$ cat src/rtl/alu_ex_stage_p.sv
// alu_ex_stage_p: execute-stage ALU with registered result/flags and an iterative shift-add multiplier
module alu_ex_stage_p #(
  parameter int WIDTH = 16,
  localparam int SHW = $clog2(WIDTH)
) (
  input  logic             clk,
  input  logic             reset,
  input  logic             in_valid,
  output logic             in_ready,
  input  logic [5:0]       op_dec,
  input  logic [WIDTH-1:0] A,
  input  logic [WIDTH-1:0] B,
  input  logic [WIDTH-1:0] data_in,
  output logic             out_valid,
  output logic [WIDTH-1:0] ans_ex,
  output logic [3:0]       flag_ex,
  output logic [WIDTH-1:0] data_out,
  output logic [WIDTH-1:0] DM_data,
  output logic             busy
);
  localparam logic [5:0] OP_OUT = 6'b010111;
  localparam logic [5:0] OP_MUL = 6'b100000;
  typedef enum logic {IDLE, MULS} state_t;
  state_t state, state_n;
  logic [2*WIDTH-1:0] ma, acc, acc_n;
  logic [WIDTH-1:0] mb, res;
  logic [SHW-1:0] cnt, sh;
  logic [WIDTH:0] add_s, sub_s;
  logic [3:0] flg, mflg;
  logic take, ld_ans, logic_f, last;
  assign busy = state == MULS;
  assign in_ready = ~busy;
  assign take = in_valid && in_ready;
  assign last = busy && cnt == SHW'(WIDTH-1);
  assign sh = B[SHW-1:0];
  assign add_s = {1'b0, A} + {1'b0, B};
  assign sub_s = {1'b0, A} + {1'b0, ~B} + 1'b1;
  // one multiplier bit per cycle, LSB first, into a double-width accumulator
  assign acc_n = acc + (mb[0] ? ma : '0);
  assign mflg = {acc_n[WIDTH-1], 1'b0, |acc_n[2*WIDTH-1:WIDTH], ~|acc_n[WIDTH-1:0]};
  always_ff @(posedge clk)
    if (reset) state <= IDLE;
    else state <= state_n;
  always_comb begin
    state_n = state;
    if (state == IDLE) state_n = (take && op_dec == OP_MUL) ? MULS : IDLE;
    else state_n = last ? IDLE : MULS;
  end
  always_comb begin
    res = '0;
    flg = flag_ex;
    ld_ans = 1'b1;
    logic_f = 1'b0;
    case (op_dec)
      6'b000000: begin
        res = add_s[WIDTH-1:0];
        flg = {add_s[WIDTH-1], add_s[WIDTH], (A[WIDTH-1] == B[WIDTH-1]) && (add_s[WIDTH-1] != A[WIDTH-1]), ~|add_s[WIDTH-1:0]};
      end
      6'b000001: begin
        res = sub_s[WIDTH-1:0];
        flg = {sub_s[WIDTH-1], sub_s[WIDTH], (A[WIDTH-1] != B[WIDTH-1]) && (sub_s[WIDTH-1] != A[WIDTH-1]), ~|sub_s[WIDTH-1:0]};
      end
      6'b000010: begin res = B; logic_f = 1'b1; end
      6'b000100: begin res = A & B; logic_f = 1'b1; end
      6'b000101: begin res = A | B; logic_f = 1'b1; end
      6'b000110: begin res = A ^ B; logic_f = 1'b1; end
      6'b000111: begin res = ~B; logic_f = 1'b1; end
      6'b010110: res = data_in;
      6'b011001: begin res = A << sh; logic_f = 1'b1; end
      6'b011010: begin res = A >> sh; logic_f = 1'b1; end
      6'b011011: begin res = $signed(A) >>> sh; logic_f = 1'b1; end
      OP_OUT, 6'b011100, OP_MUL: ld_ans = 1'b0;
      default: ;
    endcase
    if (logic_f) flg = {res[WIDTH-1], 2'b00, ~|res};
  end
  always_ff @(posedge clk)
    if (reset) begin
      out_valid <= 1'b0;
      ans_ex <= '0;
      flag_ex <= '0;
      data_out <= '0;
      DM_data <= '0;
      ma <= '0;
      mb <= '0;
      acc <= '0;
      cnt <= '0;
    end else begin
      out_valid <= 1'b0;
      if (busy) begin
        acc <= acc_n;
        ma <= ma << 1;
        mb <= mb >> 1;
        cnt <= cnt + 1'b1;
        if (last) begin
          ans_ex <= acc_n[WIDTH-1:0];
          flag_ex <= mflg;
          out_valid <= 1'b1;
        end
      end else if (take) begin
        DM_data <= B;
        if (op_dec == OP_MUL) begin
          ma <= {{WIDTH{1'b0}}, A};
          mb <= B;
          acc <= '0;
          cnt <= '0;
        end else begin
          out_valid <= 1'b1;
          flag_ex <= flg;
          if (ld_ans) ans_ex <= res;
          if (op_dec == OP_OUT) data_out <= A;
        end
      end
    end
endmodule

$ cat config.mk
export PLATFORM = ihp-sg13g2
export DESIGN_NAME = alu_ex_stage_p
export DESIGN_NICKNAME = d
export VERILOG_FILES = /design/src/rtl/alu_ex_stage_p.sv
export SDC_FILE = /design/constraint.sdc
export NUM_CORES = 1
export LEC_CHECK = 0
export BUFFER_PORTS_ARGS = -buffer_cell sg13g2_buf_2
export CORE_ASPECT_RATIO = 0.5
export CORE_MARGIN = 20
export CORE_UTILIZATION = 57
export DETAILED_ROUTE_END_ITERATION = 16
export MAX_ROUTING_LAYER = Metal4
export PLACE_DENSITY = 0.77
export SLEW_MARGIN = 0
export SYNTH_ARGS = -nofsm -noshare
export SYNTH_HDL_FRONTEND = slang
export SYNTH_SLANG_ARGS = --single-unit
$ cat constraint.sdc
create_clock -name clk -period 2.55 [get_ports clk]
set_clock_uncertainty 0.1 [all_clocks]
set_input_delay 0.3825 -clock clk [delete_from_list [all_inputs] [get_ports clk]]
set_output_delay 0.3825 -clock clk [all_outputs]
set_load 0.1 [all_outputs]
==> results of run 1 <==
logic make-up after synthesis:
family	Yosys count	synth area share, %
buffers and inverters	355	10.99
XOR/XNOR	97	5.396
flip-flops	138	25.91
other	1	0.02781
AO/OA/AOI/OAI	607	23.29
AND/OR/NAND/NOR	919	30.08
multiplexers	51	4.311
final timing paths:
| path | slack [ps] | cells after the start | from | end |
|---|---|---|---|---|
| setup / recovery | -530 | 36 | ma[9] | ma[10] |
| hold / removal | 190 | 3 | A[2] | data_out[2] |
| setup reg to reg | -530 | 36 | ma[9] | ma[10] |
| hold reg to reg | 190 | 2 | ans_ex[0] | ans_ex[0] |
area by class of cell:
cell class              instances  area [um^2]
clock buffers                  49         2223
clock inverters                10        54.43
fillers                      2120        11310
inverters                      67        370.1
multi-input cells            1674        16630
flip-flops and latches        138         6773
tie cells                     138         1002
repair buffers                762         6225
layer usage:
| metal | routed length (um) | part of all wire (%) | vias to the layer above |
|---|---|---|---|
| Metal1 | - | - | 8768 |
| Metal2 | 35070 | 47 | 8176 |
| Metal3 | 32200 | 43 | 1238 |
| Metal4 | 7706 | 10 | 0 |
| Metal5 | 0 | 0 | - |
state kept, by name, summed over array words and instances (netlist names):
name       count
acc           32
ma            32
DM_data       16
ans_ex        16
data_out      16
mb            16
cnt            4
flag_ex        4
busy           1
out_valid      1
synthesized netlist by cell type (all sizes together):
library cell	count	area, um^2
nand2b	33	299.4
xor2	33	479.0
nand3	71	644.1
and2	50	453.6
or4	10	145.2
dfrbpq	138	6760
xnor2	64	929.0
or3	6	76.20
nor3	68	631.4
buf	288	2497
nor2b	47	433.6
o21ai	170	1542
mux2	41	743.9
tiehi	1	7.258
and3	20	254.0
nor4	28	359.3
nand2	308	2235
or2	28	254.0
inv	67	370.1
a22oi	102	1107
mux4	10	381.0
a21oi	254	2321
nand4	30	326.6
and4	8	116.1
a221oi	43	624.2
nor2	197	1430
a21o	38	484.4
nand3b	15	190.5
what timing repair did:
| item | in CTS | in global routing |
|---|---|---|
| resized for setup | 8 | 50 |
| pin swaps | 21 | 67 |
| endpoints found under the setup margin | 2 | 14 |
| setup buffers | 33 | 83 |
per-stage QoR:
stage          util [%]  cells  setup TNS [ps]  power (W)  cell area, um^2
4_1_cts           72.96   2775          -609.4   0.007739            32520
2_1_floorplan         -   2305               0   0.003654            27150
3_5_place_dp      67.22   2683           -1150   0.003954            29960
3_3_place_gp      67.22   2683          -664.0   0.003940            29960
6_report          74.64   2838           -1892   0.007803            33270
5_1_grt           74.64   2838           -2933   0.008002            33270
where the power goes:
part	switching, W	internal, W	total, W
Combinational	0.000660	0.000355	0.00102
Sequential	0.0000131	0.00298	0.00299
Clock	0.00100	0.00279	0.00380
Total	0.00168	0.00613	0.00780
tightest hold or removal path, stage by stage:
cell and delay, ps:
sg13g2_buf_2 80, sg13g2_nand2_1 40, sg13g2_a21oi_1 50
==> Flow_metrics.wiki, run 1 <==
{| class="wikitable"
! Metric !! Value
|-
| Yosys cell types || 38
|-
| Cells after Synth || 2,168
|-
| Crit-path slowest cell || sg13g2_dfrbpq_2
|-
| Wire per inst || 26.42 um
|-
| Num CTS Buffers || 49
|-
| Violated checks || fanout limit, setup timing
|-
| RSZ-0062 raised after global routing || yes
|-
| Status || complete, but fails checks
|-
| Clock insertion delay at the later pin of the skew report || 300 ps
|-
| Max transition margin || 76.53%
|-
| Number of global-route vias before repair || 16,714
|-
| Maxcap violations || 0
|-
| Peak ir drop on the vdd network || 7.811 mV
|-
| Post-route worst setup slack || -531.2 ps
|-
| Post-synthesis area per instance || 12.04 um^2
|-
| Placement Rows || 39
|-
| Final #Nets || 2,887
|-
| Global-route track usage on Metal4 || 0.7583%
|-
| Number of sinks handled by clock tree synthesis || 138
|-
| Max-slew violations || 0
|-
| Clock tree from TritonCTS || done
|-
| Detailed Place HPWL || 55.05 mm
|-
| Final Wtd Congestion || 0.8117
|-
| Total Routed Length || 74.98 mm
|-
| Most frequent standard cell in the layout excluding fill and tap cells || sg13g2_buf_1
|-
| Number of nets with antenna violations after routing || 0
|-
| Number of I/O port buffers || 111
|-
| Core Box Area || 44,580 um^2
|-
| Startpoint types || flip-flop
|-
| Overall via count from detail_route || 18,182
|-
| Cts hold-fix bufs || 0
|-
| Classification of the worst setup path || reg -> reg
|-
| Share of final-layout standard cells stronger than drive strength 1 || 10.29%
|-
| Tapcells inserted || 0
|-
| Kind of capture point of the worst setup path || flip-flop
|-
| Minimum setup slack after placement || -420.1 ps
|-
| Ant. Diodes || 0
|-
| Initial antenna violation count || 0
|-
| Die Y || 191.3 um
|-
| Most frequent cells in the layout || sg13g2_buf_1, sg13g2_nand2_1, sg13g2_a21oi_1
|-
| Required arrival time at the worst endpoint || 2600 ps
|-
| Clk Tree Root Cell || sg13g2_buf_16
|-
| Min cycle time layout || 3081 ps
|-
| Combined buffer and inverter count along the critical path || 34
|-
| Global-route wire length before repair || 109.0 mm
|-
| Power density over the cells || 234.5 nW/um^2
|-
| Transition time at the pin with the least slew margin || 588.4 ps
|-
| All-Layer GR Usage || 19.11%
|-
| Hold violation total from the final report || 0
|-
| GR Util Metal2 || 33.40%
|-
| Sequential element share of the synthesized area || 25.91%
|-
| Starting Density || 58.54%
|-
| Register clock-pin slew on the reported worst setup and hold paths || 20 ps
|-
| Routed via count divided by cell count || 6.407
|-
| Data arrival at the endpoint of the critical path || 3130 ps
|-
| Grt total ovfl || 0
|-
| First drt pass iteration count || 5
|-
| Synthesis-to-layout area growth || 27.49%
|-
| Crit path largest cell delay || 220 ps
|-
| Setup-failing EPs final || 7
|-
| Number of H-tree levels || 5
|-
| Lkg Pwr || 917.2 nW
|-
| Number of synthesis warnings || 1
|-
| Crit-path leading delay family || buffers and inverters
|-
| Critical path's most frequent cell || sg13g2_buf_1
|-
| Type of the tightest min-delay check || in -> reg
|-
| # DRC || 0
|-
| CTS max path bufs || 3
|-
| Full die area || 65,540 um^2
|-
| Busiest metal layer after global routing || Metal2
|-
| Initial detailed-routing violation count || 1,675
|-
| Metal3 global-route usage || 22.26%
|-
| Share of the clock period used by the worst path || 120.8%
|-
| Number of flip-flops and latches in the synthesized netlist || 138
|-
| Critical path fanouts, max || 3
|-
| Post-synthesis instance area || 26,100 um^2
|-
| Number of placed I/O pins || 112
|-
| Die width || 342.6 um
|-
| Pin count of the biggest net entering global routing || 17
|-
| Max-fanout violation count || 1
|-
| Max Freq || 324.6 MHz
|-
| Hold Worst Slack || 185.1 ps
|}
Power figures use the tool's default switching activity.
==> run 2, diff against run 1 <==
--- a/config.mk
+++ b/config.mk
@@ -7,9 +7,10 @@
 export LEC_CHECK = 0
 export BUFFER_PORTS_ARGS = -buffer_cell sg13g2_buf_2
 export CORE_ASPECT_RATIO = 0.5
-export CORE_MARGIN = 20
+export CORE_MARGIN = 35
 export CORE_UTILIZATION = 57
 export DETAILED_ROUTE_END_ITERATION = 16
+export GPL_TIMING_DRIVEN = 0
 export MAX_ROUTING_LAYER = Metal4
 export PLACE_DENSITY = 0.77
 export SLEW_MARGIN = 0
==> run 2 against run 1 <==
Compared with the run above: the flow still finishes with violations (fanout limit, setup timing); sequential share of layout area decreased by 0.21 points; die area is 26% higher; routed wire length grew 16%; global-route usage fell by 1.0 points; cell count is 3.6% lower; clock power barely moved; non-clock buffer count shrank 102; fmax decreased by 3.4%; first-iteration DRC count rose by 21%; largest power group unchanged; critical endpoint is now flag_ex[1].
==> Flow_metrics.wiki, run 2 (synthesis results as in run 1) <==
{| class="wikitable"
! Metric !! Value
|-
| All-Layer GR Usage || 18.06%
|-
| Largest registers ranked by flip-flop count || acc: 32 flops, ma: 32 flops
|-
| Most frequent standard cell in the layout excluding fill and tap cells || sg13g2_buf_1
|-
| Hold violation total from the final report || 0
|-
| Crit path largest cell delay || 270 ps
|-
| Number of nets with antenna violations after routing || 0
|-
| Num CTS Buffers || 49
|-
| Synthesis-to-layout area growth || 28.76%
|-
| Worst path cell trace || buf_8 > buf_16 > buf_16 > buf_16 > and3_1 > or4_1 > a21o_1 > a221oi_1 > buf_4 > xor2_1 > buf_1 > xnor2_1 > or4_1 > or4_1 > nor4_2 > nand4_1 > o21ai_1 > nand4_1 > a21o_1
|-
| RSZ-0062 raised after global routing || yes
|-
| Kind of capture point of the worst setup path || flip-flop
|-
| Minimum setup slack after placement || -2044 ps
|-
| Placement Rows || 39
|-
| Combined buffer and inverter count along the critical path || 6
|-
| Min cycle time layout || 3191 ps
|-
| First drt pass iteration count || 8
|-
| Starting Density || 58.54%
|-
| Routed via count divided by cell count || 6.781
|-
| Initial detailed-routing violation count || 2,022
|-
| Classification of the worst setup path || reg -> reg
|-
| Data arrival at the endpoint of the critical path || 3270 ps
|-
| Core Box Area || 44,580 um^2
|-
| Register clock-pin slew on the reported worst setup and hold paths || 20 ps
|-
| Clock tree from TritonCTS || done
|-
| Max Freq || 313.4 MHz
|-
| CTS max path bufs || 3
|-
| Full die area || 82,460 um^2
|-
| Ant. Diodes || 0
|-
| Transition time at the pin with the least slew margin || 381.9 ps
|-
| Max-slew violations || 0
|-
| Total non-filler cell area in the finished layout || 33,600 um^2
|-
| Global-route wire length before repair || 125.7 mm
|-
| Share of final-layout standard cells stronger than drive strength 1 || 14.07%
|-
| Number of H-tree levels || 5
|-
| Status || complete, but fails checks
|-
| Overall via count from detail_route || 18,554
|-
| Number of sinks handled by clock tree synthesis || 138
|-
| Post-route worst setup slack || -640.5 ps
|-
| Pin count of the biggest net entering global routing || 17
|-
| Number of I/O port buffers || 80
|-
| # DRC || 0
|-
| Crit-path slowest cell || sg13g2_o21ai_1
|-
| Startpoint types || flip-flop
|-
| Maxcap violations || 0
|-
| Share of the clock period used by the worst path || 125.1%
|-
| Total Routed Length || 86.76 mm
|-
| Lkg Pwr || 911.4 nW
|-
| Required arrival time at the worst endpoint || 2630 ps
|-
| Max transition margin || 84.77%
|-
| Detailed Place HPWL || 66.14 mm
|-
| Peak ir drop on the vdd network || 4.971 mV
|-
| Final core utilization || 75.38%
|-
| Cts hold-fix bufs || 0
|-
| Most frequent cells in the layout || sg13g2_buf_1, sg13g2_nand2_1, sg13g2_a21oi_1
|-
| Violated checks || fanout limit, setup timing
|-
| Wire per inst || 31.71 um
|-
| Number of global-route vias before repair || 17,115
|-
| Tapcells inserted || 0
|-
| Final Wtd Congestion || 0.7360
|-
| Power density over the cells || 233.6 nW/um^2
|-
| Post-Place Cell Area || 29,120 um^2
|-
| Crit-path leading delay family || simple AND/OR/NAND/NOR gates
|-
| Hold Worst Slack || 191.6 ps
|-
| Die width || 372.6 um
|-
| Final #Nets || 2,785
|-
| Total chip power || 0.007850 W
|-
| Number of placed I/O pins || 112
|-
| Die Y || 221.3 um
|-
| Clk Tree Root Cell || sg13g2_buf_16
|-
| Type of the tightest min-delay check || reg -> reg
|-
| Grt total ovfl || 0
|-
| Clock insertion delay at the later pin of the skew report || 300 ps
|-
| Setup-failing EPs final || 7
|-
| Max-fanout violation count || 1
|-
| Critical path fanouts, max || 8
|-
| Initial antenna violation count || 0
|}
-- run 2: worst min-delay path: stages, from the launching register on --
cell,delay [ps]
sg13g2_dfrbpq_1,170
sg13g2_nand2_1,30
sg13g2_a21oi_1,50
-- run 2: metal layers --
metal / routed length (um) / up-vias / track usage [%]
Metal4: 10190 / 0 / 0.9910
Metal3: 38470 / 1508 / 21.35
Metal2: 38100 / 8482 / 31.00
Metal1: - / 8564 / -
Metal5: 0 / - / -
-- run 2: worst paths after layout --
kind | startpoint | end | slack, ps | cells past startpoint
setup reg to reg | mb[0] | flag_ex[1] | -640 | 19
hold / removal | ans_ex[0] | ans_ex[0] | 190 | 2
setup / recovery | mb[0] | flag_ex[1] | -640 | 19
hold reg to reg | ans_ex[0] | ans_ex[0] | 190 | 2
-- run 2: final cells by class --
| class | count | area, um^2 |
|---|---|---|
| Clock inverter | 10 | 54.43 |
| Clock buffer | 49 | 2223 |
| Buffer | 278 | 2684 |
| Tie cell | 138 | 1002 |
| Fill cell | 2128 | 10980 |
| Multi-Input combinational cell | 1674 | 16740 |
| Inverter | 67 | 373.8 |
| Timing Repair Buffer | 382 | 3756 |
| Sequential cell | 138 | 6771 |
-- run 2: what timing repair did --
item	4_1_cts	5_1_grt
setup endpoints to repair	70	46
resized for setup	166	85
pin swaps	70	67
setup buffers	113	59
-- run 2: metrics by stage --
| stage | cells | TNS [ps] |
|---|---|---|
| after global routing | 2736 | -3220 |
| after detailed placement | 2556 | -56580 |
| after global placement | 2385 | -4495 |
| final | 2736 | -1846 |
| after floorplan | 2305 | 0 |
| after CTS | 2707 | -1788 |
-- run 2: where the power goes --
part	internal, W	total (W)	switching [W]
sequential	0.00298	0.00299	0.0000106
combinational	0.000344	0.00103	0.000690
clock	0.00279	0.00383	0.00104
==> run 3, diff against run 2 <==
--- a/config.mk
+++ b/config.mk
@@ -6,9 +6,12 @@
 export NUM_CORES = 1
 export LEC_CHECK = 0
 export BUFFER_PORTS_ARGS = -buffer_cell sg13g2_buf_2
+export CELL_PAD_IN_SITES_DETAIL_PLACEMENT = 2
+export CELL_PAD_IN_SITES_GLOBAL_PLACEMENT = 2
 export CORE_ASPECT_RATIO = 0.5
 export CORE_MARGIN = 35
-export CORE_UTILIZATION = 57
+export CORE_UTILIZATION = 35
+export CTS_CLUSTER_DIAMETER = 150
 export DETAILED_ROUTE_END_ITERATION = 16
 export GPL_TIMING_DRIVEN = 0
 export MAX_ROUTING_LAYER = Metal4
==> run 3 against run 2 <==
Compared with the run above: hold slack better by 4.1 ps; largest cell class unchanged; the flow still finishes with violations (fanout limit, setup timing); via count up 1.7%; sequential share of layout area down 0.62 points; critical path type unchanged.
==> Flow_metrics.wiki, run 3 (synthesis results as in run 1) <==
{| class="wikitable"
! Metric !! Value
|-
| Pin count of the biggest net entering global routing || 17
|-
| Lkg Pwr || 2548 nW
|-
| Register clock-pin slew on the reported worst setup and hold paths || 20 ps
|-
| Number of I/O port buffers || 80
|-
| Startpoint types || flip-flop
|-
| Metal3 global-route usage || 18.74%
|-
| Die Y || 263.1 um
|-
| Peak ir drop on the vdd network || 9.243 mV
|-
| Tapcells inserted || 0
|-
| Net Switching || 0.001929 W
|-
| CTS max path bufs || 3
|-
| Global-route wire length before repair || 164.0 mm
|-
| Data arrival at the endpoint of the critical path || 3350 ps
|-
| Detailed Place HPWL || 85.60 mm
|-
| Power density over the cells || 233.4 nW/um^2
|-
| Wire per inst || 41.82 um
|-
| Clk Tree Root Cell || sg13g2_buf_16
|-
| Full die area || 120,000 um^2
|-
| Hold Worst Slack || 195.7 ps
|-
| Multi-input gate area || 16,890 um^2
|-
| Max-slew violations || 0
|-
| Transition time at the pin with the least slew margin || 492.2 ps
|-
| First drt pass iteration count || 5
|-
| Required arrival time at the worst endpoint || 2630 ps
|-
| Starting Density || 35.78%
|-
| Internal Pwr Total || 0.006155 W
|-
| Post-route worst setup slack || -715.7 ps
|-
| Setup-failing EPs final || 15
|-
| Classification of the worst setup path || reg -> reg
|-
| # DRC || 0
|-
| Final Wtd Congestion || 0.6210
|-
| Grt total ovfl || 0
|-
| Critical path fanouts, max || 8
|-
| Most frequent standard cell in the layout excluding fill and tap cells || sg13g2_buf_1
|-
| Share of final-layout standard cells stronger than drive strength 1 || 16.41%
|-
| Sequential cell fraction of total power || 37.0%
|-
| Initial detailed-routing violation count || 1,508
|-
| Overall via count from detail_route || 18,868
|-
| Status || complete, but fails checks
|-
| Number of global-route vias before repair || 19,394
|-
| Combinational group share of total power || 14.1%
|-
| Clock insertion delay at the later pin of the skew report || 310 ps
|-
| All-Layer GR Usage || 16.62%
|-
| Placement Rows || 50
|-
| Max Freq || 306.2 MHz
|-
| Total chip power || 0.008087 W
|-
| Number of sinks handled by clock tree synthesis || 138
|-
| Num CTS Buffers || 49
|-
| Most frequent cells in the layout || sg13g2_buf_1, sg13g2_nand2_1, sg13g2_a21oi_1
|-
| Proportion of total power due to net switching || 23.85%
|-
| Max transition margin || 80.37%
|-
| Number of placed I/O pins || 112
|-
| Clock tree from TritonCTS || done
|-
| Global-route track usage on Metal4 || 0.8991%
|-
| Initial antenna violation count || 0
|-
| # fillers || 4,993
|-
| Violated checks || fanout limit, setup timing
|-
| Kind of capture point of the worst setup path || flip-flop
|-
| Number of H-tree levels || 5
|-
| Share of the clock period used by the worst path || 128.1%
|-
| Clock power share || 48.9%
|-
| RSZ-0062 raised after global routing || yes
|-
| Maxcap violations || 0
|-
| Total Routed Length || 116.0 mm
|-
| Die width || 456.2 um
|-
| Busiest metal layer after global routing || Metal2
|-
| Final core utilization || 47.50%
|-
| Number of nets with antenna violations after routing || 0
|-
| Total area of sequential cells || 6766 um^2
|-
| Routed via count divided by cell count || 6.804
|-
| Ant. Diodes || 0
|-
| Minimum setup slack after placement || -2571 ps
|-
| Type of the tightest min-delay check || reg -> reg
|-
| Core Box Area || 72,940 um^2
|-
| Min cycle time layout || 3266 ps
|-
| Largest registers ranked by flip-flop count || acc: 32 flops, ma: 32 flops
|-
| GR Util Metal2 || 29.69%
|-
| Final #Nets || 2,822
|-
| Synthesis-to-layout area growth || 32.76%
|-
| Max-fanout violation count || 1
|-
| Hold violation total from the final report || 0
|}
run 3: path summary, 6_finish.rpt:
path                    start  slack (ps)  cells past startpoint           to
setup / recovery       ma[15]        -720                     19   flag_ex[1]
hold / removal    DM_data[15]         200                      2  DM_data[15]
setup reg to reg       ma[15]        -720                     19   flag_ex[1]
hold reg to reg   DM_data[15]         200                      2  DM_data[15]
run 3: timing repair:
action / 4_1_cts / 5_1_grt
pin swaps: 84 / 96
setup endpoints to repair: 100 / 84
resized for setup: 225 / 133
gates cloned: 0 / 0
setup buffers: 186 / 71
hold buffers: 0 / 0
run 3: power by group through the flow:
stage	combinational, W	sequential (W)	clock [W]
floorplan	0.000541	0.00311	0
global placement	0.000932	0.00301	0
detailed placement	0.00100	0.00301	0
CTS	0.00105	0.00299	0.00393
global route	0.00121	0.00299	0.00408
finish	0.00114	0.00299	0.00395
run 3: metal layers:
metal	routed length, um	vias up
Metal3	49780	877
Metal2	58060	9364
Metal5	0	-
Metal1	-	8627
Metal4	8116	0
run 3: stage by stage:
stage | TNS (ps) | area (um^2) | instances
2_1_floorplan | 0 | 27150 | 2305
3_3_place_gp | -9294 | 27880 | 2385
3_5_place_dp | -84610 | 29120 | 2556
4_1_cts | -3173 | 33730 | 2764
5_1_grt | -4777 | 34650 | 2773
6_report | -2860 | 34650 | 2773
run 3: cell type report:
type	count	share of cell area (%)
inverter	67	1.089
clock buffer	49	6.415
multi-input combinational	1674	48.76
clock inverter	10	0.1571
sequential	138	19.53
buffer	273	8.337
tie	138	2.891
timing repair buffer	424	12.82
run 3: critical path, stage by stage, from the launching register on:
cell and delay, ps:
sg13g2_dfrbpq_1 200, sg13g2_buf_2 110, sg13g2_buf_4 110, sg13g2_a22oi_1 100
sg13g2_buf_2 130, sg13g2_nor4_1 60, sg13g2_or4_1 230, sg13g2_a21o_1 140
sg13g2_a221oi_1 110, sg13g2_buf_4 150, sg13g2_xor2_1 130, sg13g2_buf_1 100
sg13g2_xnor2_1 100, sg13g2_or4_1 190, sg13g2_or4_1 240, sg13g2_nor4_2 120
sg13g2_nand4_1 180, sg13g2_o21ai_1 260, sg13g2_nand4_1 230, sg13g2_a21o_1 160
